--- src/rtl/fp_test_sequencer.sv ---
// fp_test_sequencer: switch-driven operand/control loader for an FP unit.
// Each step pulse loads one IN_W-bit switch chunk into the operand bank and
// then latches a control word. The sequencer then pulses start, waits for
// the DUT result (with a cycle timeout) and pages the captured result onto
// the display. restart returns to loading from SHOW or ERR.
module fp_test_sequencer #(
  parameter int unsigned IN_W    = 16,
  parameter int unsigned OP_W    = 32,
  parameter int unsigned N_OPS   = 2,
  parameter int unsigned CTRL_W  = 5,
  parameter int unsigned RES_W   = 32,
  parameter int unsigned FLAG_W  = 5,
  parameter int unsigned TIMEOUT = 1024
) (
  input  logic                  clk,
  input  logic                  rst_n,
  input  logic                  step,
  input  logic                  restart,
  input  logic [IN_W-1:0]       sw,
  output logic [N_OPS*OP_W-1:0] operands,
  output logic [CTRL_W-1:0]     ctrl,
  output logic                  start,
  input  logic                  dut_valid,
  input  logic [RES_W-1:0]      dut_result,
  input  logic [FLAG_W-1:0]     dut_flags,
  output logic [IN_W-1:0]       disp_data,
  output logic                  disp_en,
  output logic [FLAG_W-1:0]     flags_out,
  output logic [2:0]            phase,
  output logic                  timeout_err
);

  localparam int unsigned CHUNKS = OP_W / IN_W;
  localparam int unsigned PAGES  = RES_W / IN_W;
  localparam int unsigned CH_W   = (CHUNKS > 1) ? $clog2(CHUNKS) : 1;
  localparam int unsigned OI_W   = (N_OPS > 1) ? $clog2(N_OPS) : 1;
  localparam int unsigned PG_W   = (PAGES > 1) ? $clog2(PAGES) : 1;
  localparam int unsigned CNT_W  = $clog2(TIMEOUT);

  typedef enum logic [2:0] {
    S_LOAD  = 3'd0,
    S_CTRL  = 3'd1,
    S_START = 3'd2,
    S_WAIT  = 3'd3,
    S_SHOW  = 3'd4,
    S_ERR   = 3'd5
  } state_e;

  state_e                  state_q;
  logic [N_OPS*OP_W-1:0]   operands_q;
  logic [CTRL_W-1:0]       ctrl_q;
  logic                    start_q;
  logic [CH_W-1:0]         chunk_q;
  logic [OI_W-1:0]         op_q;
  logic [PG_W-1:0]         page_q;
  logic [CNT_W-1:0]        cnt_q;
  logic [RES_W-1:0]        result_q;
  logic [FLAG_W-1:0]       flags_q;
  logic [IN_W-1:0]         disp_data_q;
  logic                    disp_en_q;
  logic [FLAG_W-1:0]       flags_out_q;
  logic                    timeout_err_q;
  logic [IN_W-1:0]         page_sel;

  // Select the result chunk addressed by the current display page.
  always_comb begin
    page_sel = '0;
    for (int unsigned p = 0; p < PAGES; p++) begin
      if (page_q == PG_W'(p)) page_sel = result_q[p*IN_W +: IN_W];
    end
  end

  // Sequencer FSM with registered operand, control, start and display outputs.
  always_ff @(posedge clk or negedge rst_n) begin
    if (!rst_n) begin
      state_q       <= S_LOAD;
      operands_q    <= '0;
      ctrl_q        <= '0;
      start_q       <= 1'b0;
      chunk_q       <= '0;
      op_q          <= '0;
      page_q        <= '0;
      cnt_q         <= '0;
      result_q      <= '0;
      flags_q       <= '0;
      disp_data_q   <= '0;
      disp_en_q     <= 1'b0;
      flags_out_q   <= '0;
      timeout_err_q <= 1'b0;
    end else begin
      // Display outputs trail the state/page by one cycle.
      start_q     <= 1'b0;
      disp_en_q   <= (state_q == S_SHOW);
      disp_data_q <= page_sel;
      flags_out_q <= flags_q;

      case (state_q)
        S_LOAD: begin
          if (step) begin
            for (int unsigned k = 0; k < N_OPS; k++) begin
              for (int unsigned c = 0; c < CHUNKS; c++) begin
                if (op_q == OI_W'(k) && chunk_q == CH_W'(c))
                  operands_q[(k*CHUNKS + c)*IN_W +: IN_W] <= sw;
              end
            end
            if (chunk_q == CH_W'(CHUNKS - 1)) begin
              chunk_q <= '0;
              if (op_q == OI_W'(N_OPS - 1)) begin
                op_q    <= '0;
                state_q <= S_CTRL;
              end else begin
                op_q <= op_q + OI_W'(1);
              end
            end else begin
              chunk_q <= chunk_q + CH_W'(1);
            end
          end
        end

        S_CTRL: begin
          if (step) begin
            ctrl_q        <= sw[CTRL_W-1:0];
            start_q       <= 1'b1;
            // Cleared on entry so timeout_err already reads 0 while start is high.
            timeout_err_q <= 1'b0;
            cnt_q         <= '0;
            state_q       <= S_START;
          end
        end

        S_START: begin
          cnt_q         <= '0;
          timeout_err_q <= 1'b0;
          state_q       <= S_WAIT;
        end

        S_WAIT: begin
          cnt_q <= cnt_q + CNT_W'(1);
          if (dut_valid) begin
            result_q <= dut_result;
            flags_q  <= dut_flags;
            page_q   <= '0;
            state_q  <= S_SHOW;
          end else if (cnt_q == CNT_W'(TIMEOUT - 1)) begin
            timeout_err_q <= 1'b1;
            state_q       <= S_ERR;
          end
        end

        S_SHOW: begin
          if (restart) begin
            chunk_q <= '0;
            op_q    <= '0;
            state_q <= S_LOAD;
          end else if (step) begin
            if (page_q == PG_W'(PAGES - 1)) page_q <= '0;
            else                            page_q <= page_q + PG_W'(1);
          end
        end

        S_ERR: begin
          timeout_err_q <= 1'b1;
          if (restart) begin
            chunk_q <= '0;
            op_q    <= '0;
            state_q <= S_LOAD;
          end
        end

        default: state_q <= S_LOAD;
      endcase
    end
  end

  assign operands    = operands_q;
  assign ctrl        = ctrl_q;
  assign start       = start_q;
  assign disp_data   = disp_data_q;
  assign disp_en     = disp_en_q;
  assign flags_out   = flags_out_q;
  assign phase       = state_q;
  assign timeout_err = timeout_err_q;

endmodule

--- config.mk ---
export PLATFORM = asap7
export DESIGN_NAME = fp_test_sequencer
export DESIGN_NICKNAME = d
export VERILOG_FILES = /design/src/rtl/fp_test_sequencer.sv
export SDC_FILE = /design/constraint.sdc
export NUM_CORES = 1
export LEC_CHECK = 0
export CAP_MARGIN = 40
export CORE_ASPECT_RATIO = 0.5
export CORE_MARGIN = 1
export CORE_UTILIZATION = 45
export CORNER = BC
export DETAILED_ROUTE_END_ITERATION = 12
export DONT_BUFFER_PORTS = 1
export PLACE_DENSITY = 0.69
export SYNTH_ARGS = -nofsm -noshare
export SYNTH_HDL_FRONTEND = slang
export SYNTH_SLANG_ARGS = --single-unit
--- constraint.sdc ---
# times in ps, capacitances in fF
create_clock -name clk -period 278 [get_ports clk]
set_input_delay 69.5 -clock clk [delete_from_list [all_inputs] [get_ports clk]]
set_output_delay 69.5 -clock clk [all_outputs]
set_load 10 [all_outputs]
==> flow_summary_export.csv, run 1 <==
group,metric,value,unit
outcome,status,"finished, final reports clean",
route,m3_length,824,um
layout,post-route-util,52.7,%
yosys,synthArstFlopShare,100,%
place,dpl_worst_slack,50.2,ps
sta,finalSetupTns,0,ps
place,port_buffers,0,
floorplan,initial_core_util,46.4,%
yosys,synth_area_leaders,"DFFASRHQNx1 (58%), AO21x1 (9.9%), NOR2x1 (6.6%)",
pwr,total_leakage_power,46.1,nW
clocking,tritoncts,"done",
sta,hold_viol,0,
setup_path,cp_cell_sequence,"INVx1, BUFx3",
sta,fmax,3820,MHz
yosys,yosysTopAreaCell,"DFFASRHQNx1",
clocking,cts_htree_levels,4,
route,routed_via_density,6.75,
sta,skew,6.71,ps
sta,maxSlewViolCount,0,
sta,slew_headroom,58.0,%
place,dpl.cell_count,838,
setup_path,crit_arrival,192,ps
global_routing,first_global_vias,5421,
clocking,clk_pin_slew,12,ps
global_routing,grt_usage,8.28,%
route,ant_nets,0,
yosys,syn_avg_cell_area,0.148,sq um
layout,stdcell_count,879,
layout,nets,850,
setup_path,slowest_delay,59,ps
yosys,syn-cell-area,95.2,sq um
floorplan,die_area,277,sq um
layout,antennaDiodeCount,0,
setup_path,startpoint_type,"register",
yosys,synth.distinct_cells,32,
yosys,synth_cells,641,
clocking,cts_buffer_depth,2,
route,route.detailed.drc,0,
global_routing,grt_pass1_wl,2850,um
layout,final_area,108,sq um
global_routing,grt-ovfl-total,0,
floorplan,num_io_pins,154,
route,wirelength,1840,um
setup_path,regToRegSetupSlack,49,ps
clocking,clkSinkCount,146,
worst_hold_path,min_path_type,"primary input to register",
sta,worst_slew_pin_slew,134,ps
yosys,synth_common_cells,"DFFASRHQNx1 (146), INVx1 (132), AO21x1 (108)",
clocking,cts_root_buffer,"BUFx4",
pwr,clock_power_share,17.6,%
setup_path,critPathKind,"register to output port",
yosys,ys.flop_type,"DFFASRHQNx1",
setup_path,cp_max_fo,11,
layout,nFillCells,1001,
route,drt_iter0_drc,178,
yosys,yosys_warnings,1,
sta,setup_viol,0,
setup_path,crit_family,"buffers and inverters",
yosys,ys_seq_elements,146,
pwr,pwr-share-seq,34.6,%
sta,finalWorstSetupSlack,16.2,ps
floorplan,die_w,22.6,um
place,place.gp.congestion,0.530,
route,m4WireLength,234,um
route,wl_m2,674,um
clocking,cts-hold-fix-buffers,2,
clocking,cts_made_buffers,17,
route,dr.pass1.iters,5,
pwr,p_sw,0.00208,W
floorplan,dieHeight,12.3,um
setup_path,cp.required,209,ps
pwr,p_per_area,41600,mW/mm^2
yosys,yosysTopAreaCellShare,58.1,%
layout,syn_to_final_growth,13.4,%
pwr,power.internal,0.00242,W
pwr,power.switching_fraction,46.2,%
run,maxCapViolations,0,
route,avgRoutedWirePerCell,2.09,um
clocking,clkLatencyLatePin,65,ps
global_routing,grt_max_degree,90,
sta,period_share,94.2,%
yosys,synth-seq-area-share,58.1,%
place,placed_cell_area,102,sq um
layout,layout-drive-gt1-share,15.4,%
route,dr_total_vias,5935,
pwr,comb_power_share,47.8,%
clocking,post-cts-setup-buffers,0,
pwr,vdd_drop_max,15.3,mV
sta,fin_crit,262,ps
floorplan,num_rows,37,
floorplan,core_area,205,sq um
setup_path,crit_buf_inv,2,
layout,multi_input_area,31.1,sq um
yosys,synth_most_common_cell,"DFFASRHQNx1",
place,dp_hpwl,1230,um
setup_path,cp-end-kind,"output port",
setup_path,cp_slowest_cell,"DFFASRHQNx1",
layout,final-seq-area,55.3,sq um
sta,rsz0062_at_grt,"false",
## power by group through the flow
stage	combinational [W]	clock (W)	sequential [W]
3_3_place_gp	0.00212	0	0.00157
3_5_place_dp	0.00213	0	0.00157
5_1_grt	0.00223	0.000830	0.00158
4_1_cts	0.00216	0.000801	0.00156
2_1_floorplan	0.00205	0	0.00153
6_report	0.00215	0.000791	0.00156
## cell type report
type,count,area share [%]
sequential,146,51.3
timing repair buffer,17,1.69
inverter,135,5.51
tie,146,5.91
tap,74,2.00
multi-input combinational,329,28.8
clock buffer,26,4.40
clock inverter,6,0.459
## metrics by stage
stage               power [W]  hold WS (ps)
global placement      0.00369          36.3
CTS                   0.00452          3.19
finish                0.00449          4.69
global route          0.00464        0.0340
floorplan             0.00358          35.6
detailed placement    0.00371          36.9
## routing by layer
layer | share of wire [%] | GRT usage [%]
M3 | 45 | 15.4
M7 | 0 | 0
M2 | 37 | 18.2
M5 | 5.8 | 3.18
M6 | 0 | 0
M4 | 13 | 4.37
## placed cells by master (no fill, tap or decap), types with 4 or more instances in the layout
cell type	n
BUFx8	5
OA211x2	7
DFFASRHQNx1	146
NAND2x1	25
OAI21x1	4
OR3x1	10
TIEHIx1	146
BUFx2	10
AND3x1	20
BUFx3	6
OA21x2	31
AND2x2	19
NOR2x1	72
AND4x1	5
BUFx10	16
INVx1	132
OR4x1	4
AO21x1	108
OR2x2	4
## worst paths after layout
path	startpoint	to	cells after the start
min in group asynchronous	rst_n	flags_out[0]	1
max in group asynchronous	rst_n	operands[41]	2
hold / removal	dut_flags[0]	flags_q[0]	1
setup / recovery	phase[2]	phase[2]	2
hold reg to reg	flags_q[2]	flags_out[2]	1
setup reg to reg	phase[0]	operands[31]	4
## worst register-to-register path, stage delays in order (launching register included)
cell and delay [ps]:
DFFASRHQNx1 71, INVx2 37, OR5x1 73, OR2x2 32, OA21x2 13
## state kept, by name, summed over array words and instances (netlist names)
name	cells
result_q	32
disp_en	1
page_q	1
timeout_err	1
disp_data	16
flags_q	5
chunk_q	1
cnt_q	10
ctrl	5
operands	64
op_q	1
flags_out	5
phase	3
start	1
## cell families after synthesis
kind of cell    after synthesis  synth area share [%]
flops                       146                  58.1
buf+inv                     165                  9.18
other cells                   1                0.0460
compound gates              156                  15.8
simple gates                173                  16.8
No activity file was read; power rests on OpenSTA's default activity.
==> inputs of run 2 (changes only) <==
- GPL_TIMING_DRIVEN: default -> 0
- PLACE_DENSITY: 0.69 -> 0.71
- REMOVE_ABC_BUFFERS: default -> 1
- clock period: 278 -> 210 ps (I/O delays scaled with it)
==> run 2 against run 1 <==
Register-to-register slack lost 46 ps. Cell area grew 6.9%. Power grew 37%. Via count grew 7.2%. The run now ends with max-slew violations unresolved. First-iteration DRC count shrank 28%. Flip-flop and latch count is the same. Sequential share of layout area shrank 3.3 points. Setup slack lost 14 ps. Largest cell class unchanged.
==> flow_summary_export.csv, run 2 (synthesis results as in run 1) <==
group,metric,value,unit
outcome,status,"finished with violations",
outcome,violations,"max-slew violations",
route,drt_iter0_drc,129,
place,placed_cell_area,102,sq um
floorplan,num_rows,37,
pwr,pwr-share-seq,33.7,%
floorplan,die_w,22.6,um
global_routing,grt_usage,8.66,%
global_routing,use_m4,2.93,%
layout,syn_to_final_growth,21.3,%
clocking,cts_made_buffers,17,
pwr,clock_power_share,18.2,%
setup_path,reg2reg_from,"phase[2]",
place,dpl.cell_count,833,
layout,largest_register_ffs,64,
global_routing,busiest_layer,"M2",
pwr,vdd_drop_max,17.7,mV
clocking,cts_buffer_depth,2,
setup_path,critPathKind,"register to register",
sta,rsz0062_at_grt,"true",
route,dr_total_vias,6360,
setup_path,cp-end-kind,"register",
route,ant_nets,0,
worst_hold_path,min_path_cells,2,
route,m4WireLength,191,um
setup_path,startpoint_type,"register",
clocking,clkLatencyLatePin,62,ps
sta,period_share,98.9,%
floorplan,die_area,277,sq um
floorplan,initial_core_util,46.4,%
pwr,p_sw,0.00280,W
route,routed_via_density,6.60,
clocking,cts_htree_levels,4,
clocking,cts_root_buffer,"BUFx4",
worst_hold_path,hp-start,"restart",
place,place.gp.congestion,0.527,
route,avgRoutedWirePerCell,2.04,um
route,wl_m2,700,um
setup_path,cp_max_fo,32,
sta,fin_crit,208,ps
floorplan,num_io_pins,154,
global_routing,grt-ovfl-total,0,
place,dp_hpwl,1240,um
clocking,clkSinkCount,146,
pwr,p_per_area,53500,mW/mm^2
layout,stdcell_count,964,
sta,maxSlewViolCount,93,
global_routing,use_m2,18.9,%
setup_path,crit_arrival,264,ps
floorplan,core_area,205,sq um
clocking,clk_pin_slew,12,ps
global_routing,grt_pass1_wl,3020,um
pwr,power.switching_fraction,45.4,%
run,maxCapViolations,0,
place,port_buffers,0,
global_routing,grtUsagem3,17.3,%
layout,final_cell_mix,"DFFASRHQNx1 (146), TIEHIx1 (146), INVx1 (131)",
setup_path,r2r_end,"operands[47]",
setup_path,regToRegSetupSlack,2,ps
clocking,tritoncts,"done",
sta,hold_viol,0,
setup_path,reg2reg_depth,5,
layout,antennaDiodeCount,0,
worst_hold_path,whs_endpoint,"phase[2]",
layout,layout-drive-gt1-share,24.3,%
setup_path,cp.required,267,ps
global_routing,grt_max_degree,147,
sta,skew,3.65,ps
layout,nets,935,
pwr,total_leakage_power,51.6,nW
route,route.detailed.drc,0,
route,wirelength,1970,um
worst_hold_path,min_path_type,"primary input to register",
sta,worst_slew_pin_slew,584,ps
sta,fmax,4820,MHz
route,dr.pass1.iters,4,
pwr,comb_power_share,48.1,%
pwr,power.internal,0.00338,W
sta,slew_headroom,-82.4,%
route,m3_length,951,um
sta,holdWs,3.87,ps
layout,final_area,115,sq um
global_routing,first_global_vias,5948,
floorplan,dieHeight,12.3,um
sta,setup_viol,0,
==> run 2: worst max-delay path by stage <==
stage | start | to | slack (ps) | cells past startpoint
after floorplan | phase[2] | page_q | -140 | 3
after global placement | phase[2] | page_q | -178 | 3
after detailed placement | phase[2] | operands[19] | -81 | 4
after CTS | phase[1] | result_q[24] | 1 | 6
after global routing | phase[2] | operands[44] | -3 | 5
final | phase[2] | operands[47] | 2 | 5
==> run 2: per-layer routing <==
layer	vias to the layer above	part of all wire [%]
M2	3470	36
M4	131	9.7
M7	-	0
M5	0	6.3
M1	2332	-
M6	0	0
M3	427	48
==> run 2: final cells by class <==
cell class	count	area, sq um
fillers	995	89.5
flip-flops and latches	146	55.3
multi-input cells	329	31.4
repair buffers	102	8.43
tie cells	146	6.39
inverters	135	5.99
clock buffers	27	5.32
well taps	74	2.16
clock inverters	5	0.379
==> run 2: critical path, stage by stage, from the launching register on <==
cell and delay (ps):
DFFASRHQNx1 39, BUFx3 19, AND4x2 53, AND3x4 47, NOR2x1 14, AO21x1 18
==> run 2: metrics by stage <==
step | setup WS (ps) | TNS (ps) | util, % | power (W)
global route | -2.74 | -26.1 | 56.3 | 0.00636
CTS | 1.31 | 0 | 55.5 | 0.00618
global placement | -178 | -10268 | 49.2 | 0.00489
finish | 2.37 | 0 | 56.3 | 0.00618
detailed placement | -80.6 | -4081 | 49.7 | 0.00492
floorplan | -140 | -6247 | - | 0.00470
==> run 2: power by group through the flow <==
stage / Combinational [W] / Sequential, W / Clock (W)
2_1_floorplan: 0.00260 / 0.00210 / 0
3_3_place_gp: 0.00275 / 0.00214 / 0
6_report: 0.00297 / 0.00208 / 0.00113
4_1_cts: 0.00296 / 0.00207 / 0.00114
3_5_place_dp: 0.00279 / 0.00213 / 0
5_1_grt: 0.00307 / 0.00211 / 0.00118
==> run 2: what timing repair did <==
action	4_1_cts	5_1_grt
hold endpoints to repair	244	28
setup buffers	8	0
pin swaps	1	2
gates cloned	0	0
endpoints found under the setup margin	113	42
hold buffers	70	21
